--- config.mk ---
export PLATFORM = asap7
export DESIGN_NAME = memory_arbiter
export DESIGN_NICKNAME = d
export VERILOG_FILES = /design/src/rtl/memory_arbiter.sv
export SDC_FILE = /design/constraint.sdc
export NUM_CORES = 1
export LEC_CHECK = 0
export ABC_CLOCK_PERIOD_IN_PS = 219
export BUFFER_PORTS_ARGS = -buffer_cell BUFx2_ASAP7_75t_R
export CAP_MARGIN = 30
export CORE_ASPECT_RATIO = 0.6
export CORE_UTILIZATION = 40
export CORNER = BC
export CTS_CLUSTER_DIAMETER = 30
export DETAILED_ROUTE_END_ITERATION = 10
export GPL_ROUTABILITY_DRIVEN = 1
export HOLD_SLACK_MARGIN = 2.0
export MAX_ROUTING_LAYER = M5
export PLACE_DENSITY = 0.69
export SETUP_SLACK_MARGIN = 30.0
export SYNTH_ARGS = -nofsm -noshare
export SYNTH_HDL_FRONTEND = slang
export SYNTH_SLANG_ARGS = --single-unit
--- constraint.sdc ---
# times in ps, capacitances in fF
create_clock -name clk -period 219 [get_ports clk]
set_input_delay 21.9 -clock clk [delete_from_list [all_inputs] [get_ports clk]]
set_output_delay 21.9 -clock clk [all_outputs]
set_load 1 [all_outputs]
--- src/rtl/memory_arbiter.sv ---
// Arbitrates the instruction-fetch and load/store ports onto the single memory port.
// Each access is sequenced IDLE -> ACCESS -> DONE, and illegal accesses skip ACCESS.
module memory_arbiter #(
    parameter bit ROUND_ROBIN = 1'b1,
    parameter int ADDR_WIDTH  = 32
) (
    input  logic                  clk,
    input  logic                  reset,
    input  logic                  i_req,
    input  logic [ADDR_WIDTH-1:0] i_address,
    output logic                  i_ack,
    output logic [31:0]           i_rdata,
    output logic                  i_err,
    input  logic                  d_req,
    input  logic                  d_we,
    input  logic [2:0]            d_option,
    input  logic [ADDR_WIDTH-1:0] d_address,
    input  logic [31:0]           d_wdata,
    output logic                  d_ack,
    output logic [31:0]           d_rdata,
    output logic                  d_err,
    output logic                  mem_read,
    output logic                  mem_write,
    output logic [2:0]            mem_option,
    output logic [ADDR_WIDTH-1:0] mem_address,
    output logic [31:0]           mem_wdata,
    input  logic [31:0]           mem_rdata,
    output logic                  busy
);
    localparam logic [1:0] ST_IDLE   = 2'd0;
    localparam logic [1:0] ST_ACCESS = 2'd1;
    localparam logic [1:0] ST_DONE   = 2'd2;
    localparam logic       PORT_D    = 1'b0;
    localparam logic       PORT_I    = 1'b1;
    localparam logic [2:0] OPT_WORD  = 3'b010;

    logic [1:0]            state_q, state_d;
    logic                  last_grant_q, last_grant_d;
    logic                  port_q, port_d;
    logic                  we_q, we_d;
    logic [2:0]            opt_q, opt_d;
    logic [ADDR_WIDTH-1:0] addr_q, addr_d;
    logic [31:0]           wdata_q, wdata_d;
    logic [31:0]           rdata_q, rdata_d;
    logic                  err_q, err_d;

    logic                  grant_any, grant_i;
    logic                  sel_we, sel_illegal;
    logic [2:0]            sel_opt;
    logic [ADDR_WIDTH-1:0] sel_addr;

    // On a tie the round-robin build hands the grant to whoever did not win last time.
    always_comb begin
        grant_any = i_req | d_req;
        if (i_req && d_req) grant_i = ROUND_ROBIN && (last_grant_q == PORT_D);
        else                grant_i = i_req;
        sel_we   = grant_i ? 1'b0 : d_we;
        sel_opt  = grant_i ? OPT_WORD : d_option;
        sel_addr = grant_i ? i_address : d_address;
    end

    always_comb begin
        case (sel_opt)
            3'b011, 3'b110, 3'b111: sel_illegal = 1'b1;
            3'b001, 3'b101:         sel_illegal = sel_addr[0];
            3'b010:                 sel_illegal = |sel_addr[1:0];
            default:                sel_illegal = 1'b0;
        endcase
        if (sel_we && sel_opt[2]) sel_illegal = 1'b1;
    end

    always_comb begin
        // NOTE: every _d starts as its _q so no path leaves a variable unassigned (no latch).
        state_d      = state_q;
        last_grant_d = last_grant_q;
        port_d       = port_q;
        we_d         = we_q;
        opt_d        = opt_q;
        addr_d       = addr_q;
        wdata_d      = wdata_q;
        rdata_d      = rdata_q;
        err_d        = err_q;
        case (state_q)
            ST_IDLE: begin
                if (grant_any) begin
                    port_d       = grant_i ? PORT_I : PORT_D;
                    last_grant_d = grant_i ? PORT_I : PORT_D;
                    we_d         = sel_we;
                    opt_d        = sel_opt;
                    addr_d       = sel_addr;
                    wdata_d      = grant_i ? 32'h0 : d_wdata;
                    err_d        = sel_illegal;
                    rdata_d      = 32'h0;
                    state_d      = sel_illegal ? ST_DONE : ST_ACCESS;
                end
            end
            ST_ACCESS: begin
                rdata_d = we_q ? 32'h0 : mem_rdata;
                state_d = ST_DONE;
            end
            ST_DONE: begin
                rdata_d = 32'h0;
                err_d   = 1'b0;
                state_d = ST_IDLE;
            end
            default: state_d = ST_IDLE;
        endcase
    end

    // NOTE: non-blocking assignments so every register samples pre-edge values.
    always_ff @(posedge clk or negedge reset) begin
        if (!reset) begin
            state_q      <= ST_IDLE;
            last_grant_q <= PORT_D;
            port_q       <= PORT_D;
            we_q         <= 1'b0;
            opt_q        <= 3'b000;
            addr_q       <= '0;
            wdata_q      <= 32'h0;
            rdata_q      <= 32'h0;
            err_q        <= 1'b0;
        end else begin
            state_q      <= state_d;
            last_grant_q <= last_grant_d;
            port_q       <= port_d;
            we_q         <= we_d;
            opt_q        <= opt_d;
            addr_q       <= addr_d;
            wdata_q      <= wdata_d;
            rdata_q      <= rdata_d;
            err_q        <= err_d;
        end
    end

    // Strobes decode straight from state so an asynchronous reset kills a pending write.
    logic in_access, in_done;
    assign in_access   = (state_q == ST_ACCESS);
    assign in_done     = (state_q == ST_DONE);
    assign mem_read    = in_access & ~we_q;
    assign mem_write   = in_access & we_q;
    assign mem_option  = in_access ? opt_q : 3'b000;
    assign mem_address = in_access ? addr_q : '0;
    assign mem_wdata   = in_access ? wdata_q : 32'h0;

    assign i_ack   = in_done & (port_q == PORT_I);
    assign i_rdata = i_ack ? rdata_q : 32'h0;
    assign i_err   = i_ack & err_q;
    assign d_ack   = in_done & (port_q == PORT_D);
    assign d_rdata = d_ack ? rdata_q : 32'h0;
    assign d_err   = d_ack & err_q;
    assign busy    = (state_q != ST_IDLE);
endmodule

==> results_dict.tcl, run 1 <==
set metrics [dict create \
    syn_to_final_growth_pct 56.84 \
    cp-start-kind "flop" \
    ys_seq_area_share_pct 46.31 \
    port_buffers 273 \
    rsz0062_at_grt "yes" \
    ys_ff_latch 104 \
    clockBufferDepth 2 \
    crit_arrival_ps 199 \
    busiest_layer "M2" \
    dr.pass1.iters 4 \
    htree_levels 3 \
    drt_iter0_drc 212 \
    status "finished with violations" \
    relSlewSlack_pct 66.86 \
    ant_nets 0 \
    dp_cells 1021 \
    syn_inst 597 \
    mostFrequentLayoutCells "BUFx2, DFFASRHQNx1, TIEHIx1" \
    setup_tns_ps -10.56 \
    synth_flop_cell "DFFASRHQNx1" \
    finalClockSkew_ps 4.072 \
    viasPerCell 6.493 \
    drive_gt1_share_pct 57.42 \
    cp-end-kind "output port" \
    report.final.slew_viol_count 0 \
    root_buffer "BUFx4" \
    instances_no_fill 1275 \
    async_flop_share_pct 100.0 \
    cts_made_buffers 9 \
    ir_worst_vdd_mv 8.540 \
    n_antenna_cell 0 \
    routabilityCongestion 0.6043 \
    vias 8278 \
    grt_util_m2_pct 26.64 \
    hold_violations 0 \
    fin_crit_sh_pct 100.8 \
    grt_max_degree 41 \
    synth.distinct_cells 27 \
    timing.fmax_ghz 4.528 \
    cts.sinks 104 \
    die_area_sq_um 277.1 \
    final_common_cell "BUFx2" \
    yosysWarnings 1 \
    io_pins 274 \
    dp.final_hpwl_um 1721 \
    finalSetupViolations 12 \
    violations "negative setup slack" \
    r2r.worst_path.cells 7 \
    grt_usage_pct 14.18 \
    initial_core_util_pct 40.92 \
    die_w_um 20.83 \
    finalWorstSetupSlack_ps -1.839 \
    core-area_sq_um 208.0 \
    worstSetupPathType "flop to output port" \
    grt_util_m4_pct 5.682 \
    max-cap-violations 0 \
    crit_required_ps 197 \
    grt_pass1_wl_um 3879 \
    hold_slack_ps 4.291 \
    worstHoldEndpoint "wdata_q[10]" \
    wl_per_cell_um 2.020 \
    die_height_um 13.30 \
    r2r_end "wdata_q[31]" \
    grt-ovfl-total 0 \
    fillers 1073 \
    reg2reg_slack_ps 21 \
    grt_pass1_vias 7313 \
    crit_fanout 14 \
    rows 41 \
    use_m3_pct 18.78 \
    syn_area_sq_um 85.13 \
    cts_tree "done" \
    hold_depth 4 \
    p_total_mw 3.432 \
    syn_area_per_cell_sq_um 0.1426 \
    path_clk_slew_ps 24 \
    min_period_ps 220.8 \
    nNetsFinal 1324 \
    hp-class "input port to flop" \
    r2r_start "state_q[1]" \
    routed_wl_um 2576 \
    pre_cts_ws_ps 30.53 \
    clk_latency_ps 51 \
    total_leakage_power_nw 69.35 \
    worstMarginPinSlew_ps 106.0 \
    drc 0 \
    min-delay-start "d_wdata[10]" \
    power_density_mw_per_mm2 25700 \
]
synthesized netlist by cell type (all sizes together), types with 3 or more instances:
cell type / n / area share (%)
OA211: 34 / 4.7
AO21: 4 / 0.43
INV: 76 / 3.9
AOI21: 64 / 8.8
NOR2: 101 / 10
AO32: 33 / 4.5
DFFASRHQN: 104 / 46
AND3: 37 / 3.8
AO22: 35 / 5.9
AND2: 33 / 3.5
OR3: 3 / 0.31
NAND2: 3 / 0.38
OA21: 6 / 0.72
BUF: 57 / 5.5
repair_timing:
| action | in CTS | in global routing |
|---|---|---|
| setup endpoints to repair | 140 | 183 |
| gates cloned | 4 | 2 |
| setup buffers | 5 | 5 |
| resized for setup | 99 | 45 |
| hold buffers | 205 | 17 |
| hold endpoints to repair | 131 | 17 |
| pin swaps | 1 | 5 |
critical path, stage by stage, from the launching register on:
cell and delay (ps):
DFFASRHQNx1 49, INVx2 13, OR3x2 34, BUFx12f 18
NOR2x1 11, BUFx2 15
cell type report:
class                      count  area, sq um  area share (%)
clock inverter                 6       0.8019          0.6006
timing repair buffer         534        42.79           32.05
inverter                      76        3.353           2.511
tie                          104        4.549           3.407
tap                           82        2.391           1.791
sequential                   104        39.42           29.53
multi-input combinational    359        39.12           29.30
clock buffer                  10        1.094          0.8190
per-layer routing:
layer  routed length, um  part of all wire [%]
M7                     0                     0
M6                     0                     0
M5                   103                   4.0
M4                   399                    15
M3                  1108                    43
M2                   964                    37
flip-flops by register name (all words and copies together), names as in the netlist:
| name | cells |
|---|---|
| err_q | 1 |
| we_q | 1 |
| rdata_q | 32 |
| opt_q | 3 |
| state_q | 2 |
| addr_q | 32 |
| port_q | 1 |
| wdata_q | 32 |
logic make-up (layout without fill, tap and decap cells):
logic type,after synthesis,count (layout),share of synthesized area (%)
flops,104,104,46.31
buf+inv,133,626,9.402
simple gates,179,179,18.53
compound gates,180,180,25.71
other cells,1,104,0.05138
power breakdown:
group / switching [mW] / internal, mW / leakage [nW]
Clock: 0.261 / 0.142 / 1.30
Sequential: 0.200 / 1.05 / 11.6
Combinational: 0.941 / 0.838 / 56.5
worst max path at each step:
stage          slack [ps]       start              end
5_1_grt                -9  state_q[0]      d_rdata[26]
6_report               -2  state_q[0]      d_rdata[26]
2_1_floorplan          45  state_q[0]  mem_address[10]
3_5_place_dp           31      port_q       state_q[1]
4_1_cts              -0.4  state_q[0]      i_rdata[30]
3_3_place_gp           32      port_q       state_q[1]
metrics by stage:
stage | area [sq um] | utilization [%]
floorplan | 89.64 | -
global placement | 109.7 | 52.73
detailed placement | 109.7 | 52.73
CTS | 130.2 | 62.57
global route | 133.5 | 64.19
finish | 133.5 | 64.19
(Power assumes the default switching activity.)
==> inputs of run 2 (changes only) <==
- BUFFER_PORTS_ARGS: -buffer_cell BUFx2_ASAP7_75t_R -> -buffer_cell BUFx4_ASAP7_75t_R
==> run 2 against run 1 <==
Effect of this change:
- the flow still finishes with violations (negative setup slack)
- routed wire length grew 6.4%
- sequential cell count is the same
- via count grew 1.3%
==> results_dict.tcl, run 2 (synthesized netlist as in run 1, its figures left out) <==
set metrics [dict create \
    status "finished with violations" \
    violations "negative setup slack" \
    clockBufferDepth 2 \
    reg_top3 "addr_q: 32 flops, rdata_q: 32 flops, wdata_q: 32 flops" \
    cts.sinks 104 \
    cts_tree "done" \
    syn_to_final_growth_pct 74.93 \
    hp-class "input port to async pin" \
    relSlewSlack_pct 66.57 \
    dp.final_hpwl_um 1777 \
    ant_nets 0 \
    die_area_sq_um 277.1 \
    finalSetupViolations 101 \
    drc 0 \
    die_w_um 20.83 \
    n_antenna_cell 0 \
    grt-ovfl-total 0 \
    worstSetupPathType "flop to output port" \
    nNetsFinal 1323 \
    port_buffers 273 \
    finish.utilization_pct 71.59 \
    p_total_mw 3.911 \
    vias 8386 \
    finalWorstSetupSlack_ps -12.86 \
    viasPerCell 6.582 \
    htree_levels 3 \
    report.final.slew_viol_count 0 \
    rsz0062_at_grt "yes" \
    reg2reg_slack_ps 18 \
    max-cap-violations 0 \
    fin_crit_sh_pct 105.9 \
    routabilityCongestion 0.6092 \
    initial_core_util_pct 40.92 \
    cp-end-kind "output port" \
    rows 41 \
    crit_required_ps 197 \
    grt_usage_pct 14.86 \
    root_buffer "BUFx4" \
    multi_input_area_sq_um 42.62 \
    final_common_cell "BUFx2" \
    drive_gt1_share_pct 60.40 \
    power_density_mw_per_mm2 26260 \
    io_pins 274 \
    dr.pass1.iters 4 \
    worstMarginPinSlew_ps 107.0 \
    routed_wl_um 2742 \
    clk_latency_ps 52 \
    path_clk_slew_ps 26 \
    hold_violations 0 \
    drt_iter0_drc 207 \
    cp-start-kind "flop" \
    mostFrequentLayoutCells "BUFx2, BUFx4, DFFASRHQNx1, TIEHIx1, BUFx6f" \
    register_area_sq_um 39.42 \
    fillers 1038 \
    grt_pass1_vias 7473 \
    timing.fmax_ghz 4.313 \
    grt_max_degree 42 \
    crit_arrival_ps 210 \
    core-area_sq_um 208.0 \
    finalClockSkew_ps 4.753 \
    cts_made_buffers 9 \
    total_leakage_power_nw 88.57 \
    die_height_um 13.30 \
    ir_worst_vdd_mv 8.271 \
    crit_fanout 7 \
    grt_pass1_wl_um 4044 \
    wl_per_cell_um 2.152 \
    min_period_ps 231.9 \
]
-- run 2: metrics by stage --
stage               instance area (sq um)  instances  hold WS (ps)  setup slack, ps  setup TNS [ps]
CTS                                 141.6       1251         2.573           -11.02          -477.1
global placement                    118.2       1025         39.72            25.65               0
finish                              148.9       1274         3.464           -12.86          -760.6
global route                        148.9       1274         1.706           -21.88           -1666
detailed placement                  118.2       1025         40.40            24.74               0
floorplan                           89.64        700         4.997            44.80               0
-- run 2: worst paths after layout --
check,startpoint,to,depth (start not counted)
setup / recovery,state_q[1],i_rdata[25],5
hold / removal,reset,rdata_q[28],3
setup reg to reg,state_q[1],addr_q[26],9
hold reg to reg,opt_q[1],opt_q[1],1
max in group asynchronous,reset,addr_q[2],4
min in group clk,d_wdata[1],wdata_q[1],4
-- run 2: power breakdown --
group | switching (mW) | total (mW) | internal, mW
combinational | 1.04 | 2.18 | 1.15
clock | 0.292 | 0.425 | 0.133
sequential | 0.250 | 1.30 | 1.05
total | 1.58 | 3.91 | 2.33
-- run 2: worst max-delay path, cell delays in order, from the launching register on --
cell and delay (ps):
DFFASRHQNx1 49, BUFx3 17, OR3x2 35, BUFx3 24, NOR2x1 8, BUFx4 19
-- run 2: routing by layer --
layer	GRT usage [%]	part of all wire, %	routed length, um	up-vias
M6	-	0	0	0
M2	28.89	38	1034	4444
M3	19.22	43	1167	715
M5	2.796	3.5	96	0
M4	5.710	16	443	130
M1	-	-	-	3097
M7	-	0	0	-
-- run 2: cell type report --
| cell class | instances | area share, % |
|---|---|---|
| tie | 104 | 3.055 |
| clock buffer | 9 | 0.6168 |
| clock inverter | 7 | 1.067 |
| tap | 82 | 1.606 |
| multi-input combinational | 359 | 28.62 |
| inverter | 76 | 2.252 |
| sequential | 104 | 26.47 |
| timing repair buffer | 533 | 36.31 |
-- run 2: repair_timing --
action | CTS | global route
setup buffers | 4 | 10
resized for setup | 178 | 135
hold buffers | 202 | 0
setup endpoints to repair | 170 | 233
hold endpoints to repair | 152 | 0
gates cloned | 4 | 13
pin swaps | 3 | 54
==> inputs of run 3 (changes only) <==
- CELL_PAD_IN_SITES_DETAIL_PLACEMENT: unset -> 1
- CELL_PAD_IN_SITES_GLOBAL_PLACEMENT: unset -> 1
- CORE_UTILIZATION: 40 -> 38
- PLACE_DENSITY: 0.69 -> unset
- PLACE_DENSITY_LB_ADDON: unset -> 0.1
==> run 3 against run 2 <==
Effect of this change:
- the run still ends with negative setup slack unresolved
- clock skew down 0.70 ps
- cell count up 1.9%
- sequential power about the same
- critical path type unchanged
- via count up 8.2%
- non-clock buffer count up 16
- global-route usage up 2.2 points
- clock power up 3%
- final area up 1.5%
- first-iteration DRC count up 1.4%
==> results_dict.tcl, run 3 (synthesized netlist as in run 1, its figures left out) <==
set metrics [dict create \
    r2r_end "wdata_q[14]" \
    worstSetupPathType "flop to output port" \
    die_w_um 21.32 \
    nNetsFinal 1345 \
    r2r_start "state_q[1]" \
    initial_core_util_pct 38.94 \
    die_height_um 13.59 \
    finalSetupViolations 102 \
    violations "negative setup slack" \
    power_density_mw_per_mm2 26850 \
    root_buffer "BUFx4" \
    min-delay-start "d_address[0]" \
    busiest_layer "M2" \
    core-area_sq_um 218.6 \
    ir_worst_vdd_mv 8.720 \
    n_antenna_cell 0 \
    pre_cts_ws_ps 23.16 \
    hold_depth 3 \
    slowest_stage "DFFASRHQNx1" \
    multi_input_area_sq_um 41.99 \
    cts.sinks 104 \
    worstHoldEndpoint "addr_q[0]" \
    crit_fanout 9 \
    wl_per_cell_um 2.727 \
    max-cap-violations 0 \
    final_common_cell "BUFx2" \
    timing.fmax_ghz 4.261 \
    fin_crit_sh_pct 107.2 \
    grt_max_degree 37 \
    hp-class "input port to flop" \
    crit_arrival_ps 213 \
    grt_util_m4_pct 5.147 \
    drc 0 \
    slowest_delay_ps 49 \
    reg2reg_slack_ps 6 \
    hold_violations 0 \
    finalWorstSetupSlack_ps -15.67 \
    path_common_cell "BUFx6f" \
    cp-end-kind "output port" \
    setup_tns_ps -867.2 \
    register_area_sq_um 39.42 \
    worstPathCellList "BUFx6f, OR3x2, BUFx6f, NOR2x1, BUFx4" \
    die_area_sq_um 289.9 \
    syn_to_final_growth_pct 77.48 \
    cts_made_buffers 9 \
    fillers 1686 \
    min_period_ps 234.7 \
    routabilityCongestion 0.6449 \
    viasPerCell 6.988 \
    grt_usage_pct 17.06 \
    cp-start-kind "flop" \
    total_leakage_power_nw 90.62 \
    dr.pass1.iters 4 \
    dp.final_hpwl_um 1935 \
    mostFrequentLayoutCells "BUFx2, BUFx4, DFFASRHQNx1, TIEHIx1, BUFx6f" \
    grt_pass1_vias 8419 \
    finalClockSkew_ps 4.056 \
    vias 9070 \
    htree_levels 3 \
    path_clk_slew_ps 25 \
    port_buffers 273 \
    cts_tree "done" \
    status "finished with violations" \
    grt-ovfl-total 0 \
    relSlewSlack_pct 63.80 \
    routed_wl_um 3539 \
    io_pins 274 \
    clockBufferDepth 2 \
    grt_util_m2_pct 28.96 \
    grt_pass1_wl_um 4762 \
    clk_latency_ps 51 \
    reg_top3 "addr_q: 32 flops, rdata_q: 32 flops, wdata_q: 32 flops" \
    crit_required_ps 197 \
    ant_nets 0 \
    drt_iter0_drc 210 \
    use_m3_pct 26.22 \
    rsz0062_at_grt "yes" \
    report.final.slew_viol_count 0 \
    drive_gt1_share_pct 60.54 \
    r2r.worst_path.cells 9 \
    worstMarginPinSlew_ps 115.9 \
    rows 42 \
]
==> run 3: cell count changes in the layout (fill, tap and decap cells not counted), moves of 3 or more <==
cell / previous run / this run
AND3x4: 2 / 6
AND2x2: 6 / 30
BUFx6f: 83 / 87
AO22x2: 35 / 32
AND2x4: 27 / 6
NOR2x2: 52 / 42
AO22x1: 0 / 3
BUFx4f: 47 / 66
NOR2x1: 49 / 59
BUFx4: 184 / 171
AND3x1: 35 / 31
==> run 3: routing by layer <==
| metal | routed length, um | vias up | share of wire (%) |
|---|---|---|---|
| M7 | 0 | - | 0 |
| M6 | 0 | 0 | 0 |
| M5 | 148 | 0 | 4.2 |
| M4 | 411 | 163 | 12 |
| M3 | 1726 | 752 | 49 |
| M2 | 1252 | 5008 | 35 |
| M1 | - | 3147 | - |
==> run 3: report_power, final <==
part / switching, mW / internal (mW) / leakage (nW)
clock network: 0.281 / 0.158 / 1.48
registers: 0.240 / 1.05 / 11.6
logic: 1.13 / 1.20 / 77.6
==> run 3: worst max path at each step <==
stage                       to  slack [ps]  cells after the start        from
2_1_floorplan  mem_address[10]          45                      5  state_q[0]
3_3_place_gp        state_q[1]          25                      4  state_q[0]
3_5_place_dp        state_q[1]          23                      4  state_q[0]
4_1_cts             i_rdata[3]         -11                      5  state_q[1]
5_1_grt             i_rdata[1]         -22                      5  state_q[1]
6_report           i_rdata[11]         -16                      5  state_q[1]
==> run 3: stage by stage <==
| step | utilization, % | cells | hold WS (ps) | cell area (sq um) | power, mW |
|---|---|---|---|---|---|
| final | 69.11 | 1298 | 5.692 | 151.1 | 4.057 |
| after global routing | 69.11 | 1298 | 3.367 | 151.1 | 4.163 |
| after CTS | 65.57 | 1265 | 2.044 | 143.4 | 3.597 |
| after detailed placement | 53.77 | 1021 | 35.35 | 117.5 | 2.816 |
| after global placement | 53.77 | 1021 | 37.62 | 117.5 | 2.782 |
| after floorplan | - | 700 | 4.997 | 89.64 | 2.475 |
==> run 3: final cells by class <==
cell class,count,share of cell area [%]
clock inverters,6,0.8395
well taps,84,1.621
repair buffers,549,37.63
clock buffers,10,0.7623
flip-flops and latches,104,26.09
tie cells,104,3.011
multi-input cells,365,27.79
inverters,76,2.248
==> run 3: what timing repair did <==
| action | 4_1_cts | 5_1_grt |
|---|---|---|
| gates resized for setup | 216 | 118 |
| endpoints found under the hold margin | 145 | 0 |
| hold buffers | 202 | 0 |
| endpoints found under the setup margin | 171 | 238 |
| pin swaps | 5 | 26 |
| gates cloned | 15 | 19 |
| setup buffers | 11 | 14 |
==> run 3: worst max-delay path, delay by kind of cell (launching register included) <==
family	cells	cell delay [ps]
buffers and inverters	3	61
DFF	1	49
and+or+nand+nor	2	49
